===== config.mk =====
export PLATFORM = asap7
export DESIGN_NAME = store_buffer
export DESIGN_NICKNAME = d
export VERILOG_FILES = /design/src/rtl/sb_defs.sv /design/src/rtl/store_fifo.sv /design/src/rtl/store_buffer.sv
export SDC_FILE = /design/constraint.sdc
export NUM_CORES = 1
export LEC_CHECK = 0
export ABC_AREA = 1
export BUFFER_PORTS_ARGS = -buffer_cell BUFx4_ASAP7_75t_R
export CAP_MARGIN = 20
export CORE_MARGIN = 1.2
export CORE_UTILIZATION = 55
export CORNER = WC
export DETAILED_ROUTE_END_ITERATION = 8
export PLACE_DENSITY = 0.72
export SYNTH_ARGS = -nofsm -noshare
export SYNTH_HDL_FRONTEND = slang
export SYNTH_SLANG_ARGS = --single-unit

===== constraint.sdc =====
# times in ps, capacitances in fF
create_clock -name clk -period 1520 [get_ports clk]
set_clock_uncertainty 5 [all_clocks]
set_input_delay 152 -clock clk [delete_from_list [all_inputs] [get_ports clk]]
set_output_delay 152 -clock clk [all_outputs]
set_load 2 [all_outputs]

===== src/rtl/sb_defs.sv =====
// sb_defs: shared FSM encodings, default sizes and pointer-width helper for the store buffer
package sb_defs;
  typedef enum logic [1:0] {S_IDLE = 2'd0, S_WRITE = 2'd1, S_GAP = 2'd2} sb_state_e;
  localparam int SB_DEPTH  = 4;
  localparam int SB_ADDR_W = 16;
  localparam int SB_DATA_W = 16;
  function automatic int ptr_w(input int depth);
    return depth > 1 ? $clog2(depth) : 1;
  endfunction
endpackage


===== src/rtl/store_fifo.sv =====
// store_fifo: circular store storage with head/tail/count and per-entry valid/addr/data read-out
module store_fifo
  import sb_defs::*;
#(
  parameter  int DEPTH  = SB_DEPTH,
  parameter  int ADDR_W = SB_ADDR_W,
  parameter  int DATA_W = SB_DATA_W,
  localparam int PW     = ptr_w(DEPTH),
  localparam int CW     = PW + 1
) (
  input  logic                          clk,
  input  logic                          reset,
  input  logic                          push_i,
  input  logic [ADDR_W-1:0]             push_addr_i,
  input  logic [DATA_W-1:0]             push_data_i,
  input  logic                          pop_i,
  output logic [PW-1:0]                 head_ptr_o,
  output logic [DEPTH-1:0]              valid_o,
  output logic [DEPTH-1:0][ADDR_W-1:0]  addr_o,
  output logic [DEPTH-1:0][DATA_W-1:0]  data_o,
  output logic [CW-1:0]                 count_o,
  output logic                          full_o,
  output logic                          empty_o
);
  logic [PW-1:0] head_q, head_d, tail_q, tail_d;
  logic [CW-1:0] count_q, count_d;
  logic [DEPTH-1:0] valid_q, valid_d;
  logic [DEPTH-1:0][ADDR_W-1:0] addr_q;
  logic [DEPTH-1:0][DATA_W-1:0] data_q;
  logic do_push, do_pop;
  assign full_o  = count_q == CW'(DEPTH);
  assign empty_o = count_q == '0;
  assign do_push = push_i && !full_o;
  assign do_pop  = pop_i && !empty_o;
  // DEPTH is a power of two, so pointers wrap by plain overflow
  always_comb begin
    head_d  = do_pop ? head_q + PW'(1) : head_q;
    tail_d  = do_push ? tail_q + PW'(1) : tail_q;
    count_d = count_q + CW'(do_push) - CW'(do_pop);
    valid_d = valid_q;
    if (do_pop) valid_d[head_q] = 1'b0;
    if (do_push) valid_d[tail_q] = 1'b1;
  end
  always_ff @(posedge clk or posedge reset) begin
    if (reset) begin
      head_q  <= '0;
      tail_q  <= '0;
      count_q <= '0;
      valid_q <= '0;
    end else begin
      head_q  <= head_d;
      tail_q  <= tail_d;
      count_q <= count_d;
      valid_q <= valid_d;
    end
  end
  always_ff @(posedge clk) begin
    if (do_push) begin
      addr_q[tail_q] <= push_addr_i;
      data_q[tail_q] <= push_data_i;
    end
  end
  assign head_ptr_o = head_q;
  assign valid_o    = valid_q;
  assign addr_o     = addr_q;
  assign data_o     = data_q;
  assign count_o    = count_q;
endmodule


===== src/rtl/store_buffer.sv =====
// store_buffer: posted-write buffer draining stores in order with load forwarding from the youngest match
module store_buffer
  import sb_defs::*;
#(
  parameter  int DEPTH  = SB_DEPTH,
  parameter  int ADDR_W = SB_ADDR_W,
  parameter  int DATA_W = SB_DATA_W,
  localparam int PW     = ptr_w(DEPTH),
  localparam int CW     = PW + 1
) (
  input  logic              clk,
  input  logic              reset,
  input  logic              st_valid,
  input  logic [ADDR_W-1:0] st_addr,
  input  logic [DATA_W-1:0] st_data,
  output logic              st_ready,
  input  logic              ld_valid,
  input  logic [ADDR_W-1:0] ld_addr,
  output logic [DATA_W-1:0] ld_data,
  output logic              ld_hit,
  output logic              ld_stall,
  output logic              mem_we,
  output logic [ADDR_W-1:0] mem_addr,
  output logic [DATA_W-1:0] mem_wdata,
  input  logic [DATA_W-1:0] mem_rdata,
  output logic              empty,
  output logic [CW-1:0]     count
);
  sb_state_e state_q, state_d;
  logic [ADDR_W-1:0] wr_addr_q, wr_addr_d;
  logic [DATA_W-1:0] wr_data_q, wr_data_d;
  logic [PW-1:0] head_ptr;
  logic [DEPTH-1:0] ent_valid;
  logic [DEPTH-1:0][ADDR_W-1:0] ent_addr;
  logic [DEPTH-1:0][DATA_W-1:0] ent_data;
  logic full, latch, fwd_hit;
  logic [DATA_W-1:0] fwd_data;
  store_fifo #(.DEPTH(DEPTH), .ADDR_W(ADDR_W), .DATA_W(DATA_W)) u_fifo (
    .clk        (clk),
    .reset      (reset),
    .push_i     (st_valid),
    .push_addr_i(st_addr),
    .push_data_i(st_data),
    .pop_i      (state_q == S_WRITE),
    .head_ptr_o (head_ptr),
    .valid_o    (ent_valid),
    .addr_o     (ent_addr),
    .data_o     (ent_data),
    .count_o    (count),
    .full_o     (full),
    .empty_o    (empty)
  );
  assign st_ready = !full;
  // a pending load owns the memory port, so it holds off the next write
  assign latch = state_q == S_IDLE && !empty && !ld_valid;
  always_ff @(posedge clk or posedge reset) begin
    if (reset) begin
      state_q   <= S_IDLE;
      wr_addr_q <= '0;
      wr_data_q <= '0;
    end else begin
      state_q   <= state_d;
      wr_addr_q <= wr_addr_d;
      wr_data_q <= wr_data_d;
    end
  end
  always_comb begin
    state_d   = latch ? S_WRITE : state_q == S_WRITE ? S_GAP : S_IDLE;
    wr_addr_d = latch ? ent_addr[head_ptr] : wr_addr_q;
    wr_data_d = latch ? ent_data[head_ptr] : wr_data_q;
  end
  always_comb begin
    mem_we    = state_q == S_WRITE;
    mem_addr  = mem_we ? wr_addr_q : ld_valid ? ld_addr : '0;
    mem_wdata = mem_we ? wr_data_q : '0;
    ld_stall  = mem_we && ld_valid;
  end
  // walk oldest to youngest so the last match wins; the head is skipped while it is being written
  always_comb begin
    logic [PW-1:0] idx;
    idx      = head_ptr;
    fwd_hit  = 1'b0;
    fwd_data = '0;
    for (int i = 0; i < DEPTH; i++) begin
      idx = head_ptr + PW'(i);
      if (ent_valid[idx] && ent_addr[idx] == ld_addr && !(state_q == S_WRITE && i == 0)) begin
        fwd_hit  = 1'b1;
        fwd_data = ent_data[idx];
      end
    end
  end
  assign ld_hit  = ld_valid && fwd_hit;
  assign ld_data = ld_hit ? fwd_data : mem_rdata;
endmodule


==> out/metrics.cfg, run 1 <==
[drt]
finalWirelength_mm = 5.08
antenna_left = 0
wl_m4_um = 703
vias_per_cell = 7.43
drcViolationCount = 0
drt_iter0_drc = 310
first_pass_iters = 4
drt-m2-wl_mm = 2.21
wl_m3_mm = 2.07
vias = 16000
routedWlPerCell_um = 2.36

[placed_design]
detailed_place_hpwl_mm = 3.95
port-buffer-count = 123
place_area_um2 = 226
place_ws_ps = 291
dp_cells = 2117
globalplace.congestion = 0.620

[flow_run]
maxCapViolations = 0

[floorplan]
initial_utilization = 0.563
coreArea_um2 = 383
dieArea_um2 = 493
io_pins = 124
rows = 72
fp.dieW_um = 22.2
dieHeight_um = 22.2

[worst_setup_path]
path_cells = BUFx6f -> BUFx5 -> NAND2x1 -> AOI21x1 -> NOR2x1 -> XOR2x2 -> NAND2x1 -> NOR2x1 -> NAND2x1 -> NOR3x2 -> NOR2x1 -> AOI21x1 -> BUFx2 -> NAND2x1 -> OAI21x1 -> BUFx4
criticalPathCategory = register to output pin
r2r_start = state_q[1]
cp_common_cell = NAND2x1
startpoint = u_fifo.head_ptr_o[0]
required_ps = 1363
slowest_stage = BUFx5
path_max_fanout = 80
cpPeakStageDelay_ps = 142
cp.arrival_ps = 1225
startpoint_type = register
cp-end-kind = output pin

[timing]
finalHoldViolCount = 0
grt_setup_unrepaired = false
layout_worst_path_cycle_share = 0.909
worst_slew_pin_slew_ps = 278
layout_min_cycle_time_ps = 1382
finalSetupViolCount = 0
fin_setup_tns_ps = 0
slew_headroom = 0.131
final_max_slew_viol_count = 0
fmax_mhz = 724
fin_ws_ps = 138
hold_slack_ps = 40.4

[grt]
grt_max_degree = 84
overflow = 0
grt_pass1_wl_mm = 7.75
track_usage = 0.126
grt_pass1_vias = 14000

[synth]
synth_area_per_cell_um2 = 0.112
synth-seq-cells = 173
synth_area_um2 = 216
seq_area_frac_synth = 0.252
synth_warnings = 1
syn_inst = 1920
ys_types = 28

[layout]
seqCellArea_um2 = 54.4
final_nets = 2061
n_antenna_cell = 0
drive_gt1_frac = 0.176
layout_commonest_cell = NOR2x1
fin_area_um2 = 233
final_cell_mix = NOR2x1, NAND2x1, AO21x1
fillCellCount = 2214
fin_util = 0.607
final_cells = 2149
area_delta_synth_final_pct = 7.82
multi_input_area_um2 = 146

[clock_tree]
cts_tree = done
clock_path_buffers = 2
clkLatencyLatePin_ps = 133
postCtsSetupRepairBufs = 0
cts_htree_levels = 4
path_clk_slew_ps = 28
root_buffer = BUFx4
hold_buffers = 0
cts_resized = 0
cts.sinks = 173
cts_buffers = 17

[run_status]
status = finished clean

[power]
max-vdd-ir-drop_v = 0.00415
p_per_area_mw_per_mm2 = 4990
p_leak_nw = 2370
total_power_mw = 1.16

[worst_hold_path]
hold_path.class = primary input to async pin

area by class of cell:
type	count	share of cell area
clock buffer	17	0.0145
clock inverter	15	0.0152
inverter	111	0.0215
multi-input combinational	1499	0.626
sequential	173	0.234
tap	144	0.0181
tie	45	0.00846
timing repair buffer	145	0.0629
registers in the layout, indices dropped and copies added, names as in the netlist:
name               flops
state_q                2
u_fifo.addr_o         64
u_fifo.data_o         64
u_fifo.count_o         3
u_fifo.head_ptr_o      2
wr_data_q             16
wr_addr_q             16
u_fifo.valid_o         4
u_fifo.tail_q          2
path summary, 6_finish.rpt:
kind	endpoint	slack, ps	cells past startpoint
max reg2reg	u_fifo.count_o[2]	774	9
max	ld_data[4]	138	16
min reg2reg	wr_addr_q[8]	82	1
min	wr_data_q[6]	40	2
max in group asynchronous	wr_addr_q[6]	1289	3
min in group clk	u_fifo.data_o[13]	60	2
synth_stat cells (all sizes together):
cell type    n  area [µm²]
INV        111        4.88
FA           1       0.204
NAND3       50        8.15
OR3         40        3.50
AND2       102        8.92
NAND2      309        27.0
AND3        31        2.71
OAI21      109        12.7
AOI21      136        15.9
TIEHI        1      0.0437
OR2         22        1.92
NOR2       367        32.1
DFFHQN     128        37.3
BUF        136        10.9
OAI22        1       0.146
DFFASRHQN   45        17.1
AOI211       3       0.525
OA21        20        2.04
AO21       276        24.1
XOR2        22        3.53
XNOR2        2       0.321
NOR3         8        1.68
per-layer routing:
| metal | part of all wire | track usage |
|---|---|---|
| M4 | 0.14 | 0.0422 |
| M6 | 0 | 0 |
| M2 | 0.44 | 0.346 |
| M3 | 0.41 | 0.208 |
| M5 | 0.019 | 0.0225 |
| M7 | 0 | 0 |
critical path: cells and delay by family (launching register included):
kind	cells	cell delay (ps)
xor gates and xnor gates	1	58
buffers and inverters	4	380
and+or+nand+nor	8	326
AOI/OAI and AO/OA	3	144
DFF	1	135
kinds of logic after synthesis:
group,synth area share
simple gates,0.399
buf+inv,0.0732
other cells,0.000203
fa+ha+maj,0.000946
flops,0.252
xor+xnor,0.0178
compound gates,0.257
power breakdown:
group	switching, mW	total (mW)	internal [mW]
clock network	0.0496	0.0931	0.0434
registers	0.0614	0.266	0.204
logic	0.458	0.802	0.342
total	0.569	1.16	0.590
Note: power is estimated with default switching activity, not from simulation.
==> inputs of run 2 (changes only) <==
--- a/config.mk
+++ b/config.mk
@@ -6,13 +6,15 @@
 export NUM_CORES = 1
 export LEC_CHECK = 0
 export ABC_AREA = 1
-export BUFFER_PORTS_ARGS = -buffer_cell BUFx4_ASAP7_75t_R
 export CAP_MARGIN = 20
+export CELL_PAD_IN_SITES_DETAIL_PLACEMENT = 1
+export CELL_PAD_IN_SITES_GLOBAL_PLACEMENT = 1
 export CORE_MARGIN = 1.2
-export CORE_UTILIZATION = 55
+export CORE_UTILIZATION = 54
 export CORNER = WC
 export DETAILED_ROUTE_END_ITERATION = 8
-export PLACE_DENSITY = 0.72
+export DONT_BUFFER_PORTS = 1
+export PLACE_DENSITY = 0.84
 export SYNTH_ARGS = -nofsm -noshare
 export SYNTH_HDL_FRONTEND = slang
 export SYNTH_SLANG_ARGS = --single-unit
==> run 2 against run 1 <==
Utilization decreased by 4.5 points; setup slack got worse by 0.79 ps; wire length increased by 7.5%; non-clock buffer count decreased by 121; flip-flop and latch count unchanged; via count decreased by 0.61%; largest cell class unchanged.
==> out/metrics.cfg, run 2 (synthesis gave the netlist of run 1 again) <==
[grt]
grt_max_degree = 90  ; +7.1%
grt_pass1_vias = 14300  ; +1.9%
track_usage = 0.131  ; +0.00518
overflow = 0  ; unchanged
grt_pass1_wl_mm = 8.26  ; +6.5%

[drt]
drt_iter0_drc = 290  ; -6.5%
antenna_left = 0  ; unchanged
drt-m2-wl_mm = 2.30  ; +3.9%
finalWirelength_mm = 5.46  ; +7.5%
routedWlPerCell_um = 2.69  ; +14%
wl_m4_um = 772  ; +9.8%
vias = 15900  ; -0.61%
vias_per_cell = 7.81  ; +5.2%
first_pass_iters = 4  ; unchanged
drcViolationCount = 0  ; unchanged
wl_m3_mm = 2.28  ; +11%

[layout]
drive_gt1_frac = 0.123  ; -0.0529
fin_util = 0.562  ; -0.0454
n_antenna_cell = 0  ; unchanged
final_cell_mix = NOR2x1, NAND2x1, AO21x1
fin_area_um2 = 221  ; -5.2%
layout_commonest_cell = NOR2x1
area_delta_synth_final_pct = 2.24
final_cells = 2030  ; -5.5%
fillCellCount = 2999  ; +35%
final_nets = 1940  ; -5.9%

[placed_design]
globalplace.congestion = 0.577  ; -6.8%
port-buffer-count = 0  ; -100%
detailed_place_hpwl_mm = 4.19  ; +6.1%
place_area_um2 = 213  ; -5.5%
dp_cells = 1998  ; -5.6%

[clock_tree]
cts.sinks = 173  ; unchanged
clock_path_buffers = 2  ; unchanged
cts_buffers = 17  ; unchanged
hold_buffers = 0  ; unchanged
cts_resized = 0  ; unchanged
cts_htree_levels = 4  ; unchanged
clkLatencyLatePin_ps = 133  ; about the same
postCtsSetupRepairBufs = 0  ; unchanged
path_clk_slew_ps = 29  ; about the same
cts_tree = done
root_buffer = BUFx4

[worst_hold_path]
hold_path.class = primary input to async pin

[floorplan]
rows = 73  ; +1.4%
dieHeight_um = 22.4  ; +0.82%
dieArea_um2 = 501  ; +1.7%
fp.dieW_um = 22.4  ; +0.82%
coreArea_um2 = 393  ; +2.5%
initial_utilization = 0.549  ; -0.0137
io_pins = 124  ; unchanged

[worst_setup_path]
cp-end-kind = output pin
cp.arrival_ps = 1226  ; about the same
criticalPathCategory = register to output pin
required_ps = 1363  ; about the same
startpoint_type = register
path_max_fanout = 48  ; -40%

[flow_run]
maxCapViolations = 0  ; unchanged

[timing]
final_max_slew_viol_count = 0  ; unchanged
finalHoldViolCount = 0  ; unchanged
fin_setup_tns_ps = 0  ; unchanged
grt_setup_unrepaired = false
worst_slew_pin_slew_ps = 287  ; +9.37 ps
layout_min_cycle_time_ps = 1383  ; +0.788 ps
slew_headroom = 0.102  ; -0.0293
finalSetupViolCount = 0  ; unchanged
layout_worst_path_cycle_share = 0.910  ; about the same
fmax_mhz = 723  ; about the same

[run_status]
status = finished clean

==> run 2: changes by cell type in the layout (fill, tap and decap cells not counted), moves of 2 or more <==
cell,before,now
BUFx4,124,1
BUFx3,2,4
INVx5,3,1
BUFx24,0,3
==> run 2: metal layers <==
layer,GRT usage,vias up
M5,0.0231,2
M6,0,0
M2,0.347,8769
M4,0.0506,93
M7,0,-
M1,-,6052
M3,0.223,947
==> run 2: area by class of cell <==
type	instances	area, µm²	share of cell area
Clock buffer	22	5.00	0.0227
Clock inverter	10	2.23	0.0101
Inverter	111	5.00	0.0227
Multi-Input combinational cell	1499	146	0.660
Sequential cell	173	54.4	0.247
Tap cell	146	4.26	0.0193
Tie cell	45	1.97	0.00892
Timing Repair Buffer	24	2.22	0.0100
==> run 2: final timing paths <==
| path | from | endpoint | slack (ps) | cells past startpoint |
|---|---|---|---|---|
| min reg2reg | wr_addr_q[8] | wr_addr_q[8] | 82 | 1 |
| max reg2reg | u_fifo.head_ptr_o[1] | wr_data_q[4] | 810 | 7 |
| max | u_fifo.head_ptr_o[1] | ld_data[13] | 137 | 13 |
| min | reset | wr_addr_q[11] | 17 | 1 |
| max in group asynchronous | reset | wr_data_q[12] | 1316 | 2 |
| min in group clk | st_addr[8] | u_fifo.addr_o[8] | 18 | 1 |
==> run 2: metrics by stage <==
step | setup slack, ps | hold WS [ps]
6_report | 137 | 17.5
2_1_floorplan | 709 | 78.8
4_1_cts | 164 | 9.68
3_3_place_gp | 337 | 81.5
3_5_place_dp | 313 | 82.8
5_1_grt | 105 | 4.49
==> run 2: critical path, cell delays in order, from the launching register on <==
cell and delay, ps:
DFFASRHQNx1 122, BUFx5 89, INVx4 124, BUFx3 127, OR2x2 69, OAI21x1 18
XOR2x2 57, NAND3x1 17, NOR3x1 115, NOR2x1 62, AOI21x1 83, BUFx2 92
NAND2x1 27, OAI21x1 35
Power of run 2 is not shown: default switching activity piles up to over one toggle a cycle in this logic, so the estimate is an artifact.
==> inputs of run 3 (changes only) <==
--- a/config.mk
+++ b/config.mk
@@ -14,7 +14,10 @@
 export CORNER = WC
 export DETAILED_ROUTE_END_ITERATION = 8
 export DONT_BUFFER_PORTS = 1
-export PLACE_DENSITY = 0.84
+export PLACE_DENSITY_LB_ADDON = 0.1
+export REMOVE_ABC_BUFFERS = 1
 export SYNTH_ARGS = -nofsm -noshare
 export SYNTH_HDL_FRONTEND = slang
+export SYNTH_HIERARCHICAL = 1
+export SYNTH_MINIMUM_KEEP_SIZE = 0
 export SYNTH_SLANG_ARGS = --single-unit
==> run 3 against run 2 <==
First-iteration DRC count increased by 1.7%; fmax is 0.44% higher; cell count grew 8.5%; global-route usage about the same; setup slack gained 6.1 ps.
==> out/metrics.cfg, run 3 <==
[grt]
grt_max_degree = 89  ; -1.1%
track_usage = 0.130  ; -0.000320
grt_pass1_vias = 16000  ; +12%
grt_pass1_wl_mm = 8.75  ; +6.0%
overflow = 0  ; unchanged

[floorplan]
io_pins = 124  ; unchanged
dieHeight_um = 23.2  ; +3.6%
dieArea_um2 = 538  ; +7.4%
fp.dieW_um = 23.2  ; +3.6%
coreArea_um2 = 426  ; +8.3%
rows = 76  ; +4.1%
initial_utilization = 0.549  ; about the same

[synth]
ys_types = 31  ; +11%
synth_area_per_cell_um2 = 0.112  ; -0.55%
yosysMostFrequentCell = OAI21x1
synthTopCellsByArea = OAI21x1, DFFHQNx1, NAND2x1, DFFASRHQNx1, AOI21x1
seq_area_frac_synth = 0.233  ; -0.0192
yosys.area.top_type = OAI21x1
ys.flop_type = DFFHQNx1
synthArstFlopShare = 0.260  ; unchanged
syn_inst = 2090  ; +8.9%
yosys-top-cells-count = OAI21x1, NAND2x1, INVx1, NOR2x1, AO21x1
synth_warnings = 33  ; +32
synth-seq-cells = 173  ; unchanged
synth_area_um2 = 234  ; +8.3%
synth_top_area_share = 0.183  ; +0.00977

[worst_setup_path]
r2r_cells = 7  ; unchanged
criticalPathCategory = register to output pin
path_max_fanout = 61  ; +27%
cp.arrival_ps = 1220  ; -6 ps
path_cells = INVx4 -> BUFx3 -> NOR2x1 -> NOR2x1 -> NOR2x1 -> OAI21x1 -> OAI21x1 -> NOR2x1 -> NAND3x2 -> NOR3x2 -> NOR2x1 -> AOI21x1 -> BUFx2 -> NAND2x1 -> OAI21x1
cpPeakStageDelay_ps = 146  ; +19 ps
cp_common_cell = NOR2x1
slowest_stage = BUFx3
startpoint_type = register
required_ps = 1363  ; about the same
cp-end-kind = output pin

[drt]
finalWirelength_mm = 5.69  ; +4.3%
vias = 17000  ; +7.3%
drt-m2-wl_mm = 2.24  ; -2.6%
routedWlPerCell_um = 2.58  ; -3.9%
vias_per_cell = 7.72  ; -1.1%
wl_m4_um = 443  ; -43%
wl_m3_mm = 2.84  ; +24%
first_pass_iters = 4  ; unchanged
antenna_left = 0  ; unchanged
drcViolationCount = 0  ; unchanged
drt_iter0_drc = 295  ; +1.7%

[clock_tree]
cts_htree_levels = 4  ; unchanged
postCtsSetupRepairBufs = 0  ; unchanged
clock_path_buffers = 2  ; unchanged
cts.sinks = 173  ; unchanged
hold_buffers = 0  ; unchanged
path_clk_slew_ps = 26  ; -3 ps
root_buffer = BUFx4
clkLatencyLatePin_ps = 138  ; +5 ps
cts_tree = done
cts_buffers = 17  ; unchanged
cts_resized = 0  ; unchanged

[timing]
grt_setup_unrepaired = false
slew_headroom = 0.135  ; +0.0328
layout_worst_path_cycle_share = 0.906  ; -0.00401
worst_slew_pin_slew_ps = 277  ; -10.5 ps
final_max_slew_viol_count = 0  ; unchanged
fmax_mhz = 726  ; +0.44%
finalSetupViolCount = 0  ; unchanged
finalHoldViolCount = 0  ; unchanged
layout_min_cycle_time_ps = 1377  ; -6.09 ps
fin_ws_ps = 143  ; +6.09 ps

[layout]
drive_gt1_frac = 0.142  ; +0.0192
final_cell_mix = OAI21x1, NAND2x1, INVx1
final_nets = 2107  ; +8.6%
seqCellArea_um2 = 54.4  ; unchanged
fin_util = 0.553  ; -0.00819
area_delta_synth_final_pct = 0.831
layout_commonest_cell = OAI21x1
n_antenna_cell = 0  ; unchanged
fillCellCount = 3308  ; +10%
multi_input_area_um2 = 154  ; +5.6%

[flow_run]
maxCapViolations = 0  ; unchanged

[power]
max-vdd-ir-drop_v = 0.00169
p_per_area_mw_per_mm2 = 4650
p_leak_nw = 2390
total_power_mw = 1.10

[placed_design]
globalplace.congestion = 0.577  ; -0.16%
port-buffer-count = 0  ; unchanged
place_ws_ps = 295  ; -18.2 ps
detailed_place_hpwl_mm = 4.15  ; -0.96%

[run_status]
status = finished clean

[worst_hold_path]
hold_path.class = primary input to async pin

==> run 3: changes by cell type after synthesis, moves of 15 or more <==
cell,previous run,this run
INVx1,109,260
NOR2x1,367,178
BUFx2,108,80
AND2x2,102,154
OR3x1,40,25
AO21x1,276,168
BUFx3,17,42
NAND2x1,309,327
OAI21x1,109,366
==> run 3: through the flow <==
step                      instances  TNS [ps]  instance area (µm²)  hold slack [ps]
final                          2203         0                  235             15.1
after global placement         2171         0                  229             82.9
after global routing           2203         0                  235            0.247
after floorplan                1983    -47319                  222             79.4
after detailed placement       2171         0                  229             85.0
after CTS                      2203         0                  235             10.1
==> run 3: worst paths after layout <==
| kind | startpoint | endpoint | slack [ps] |
|---|---|---|---|
| max | u_fifo/head_ptr_o[0] | ld_data[0] | 143 |
| min | reset | u_fifo/tail_q[1] | 15 |
| max reg2reg | u_fifo/head_ptr_o[0] | wr_data_q[6] | 812 |
| min reg2reg | wr_addr_q[10] | wr_addr_q[10] | 85 |
| max in group asynchronous | reset | wr_data_q[6] | 1335 |
| min in group clk | st_addr[14] | u_fifo/addr_o[14] | 32 |
==> run 3: cell type report <==
type | count | share of cell area
clock buffer | 25 | 0.0231
multi-input combinational | 1502 | 0.653
clock inverter | 7 | 0.00365
tie | 45 | 0.00836
sequential | 173 | 0.231
inverter | 263 | 0.0500
tap | 152 | 0.0188
timing repair buffer | 36 | 0.0124
==> run 3: logic make-up (layout without fill, tap and decap cells) <==
group / count (synthesis) / in the layout / synth area share
AND/OR/NAND/NOR: 783 / 783 / 0.315
AO/OA/AOI/OAI: 691 / 691 / 0.324
buffers and inverters: 413 / 331 / 0.109
flip-flops: 173 / 173 / 0.233
XOR/XNOR: 27 / 27 / 0.0186
other: 2 / 45 / 0.000375
adder cells (fa/ha/maj): 1 / 1 / 0.000874
==> run 3: power breakdown <==
part / total (mW) / switching [mW] / internal [mW]
Sequential: 0.214 / 0.0202 / 0.194
Clock: 0.105 / 0.0429 / 0.0616
Combinational: 0.776 / 0.489 / 0.286
Total: 1.10 / 0.552 / 0.541
==> run 3: metal layers <==
layer	share of wire	GRT usage
M2	0.39	0.301
M3	0.50	0.266
M4	0.078	0.0348
M5	0.031	0.0317
M6	0	0
M7	0	0
==> run 3: critical path, delay by kind of cell, from the launching register on <==
family | cells | cell delay (ps)
DFF | 1 | 132
AOI/OAI and AO/OA | 4 | 121
and+or+nand+nor | 8 | 424
buffers and inverters | 3 | 340
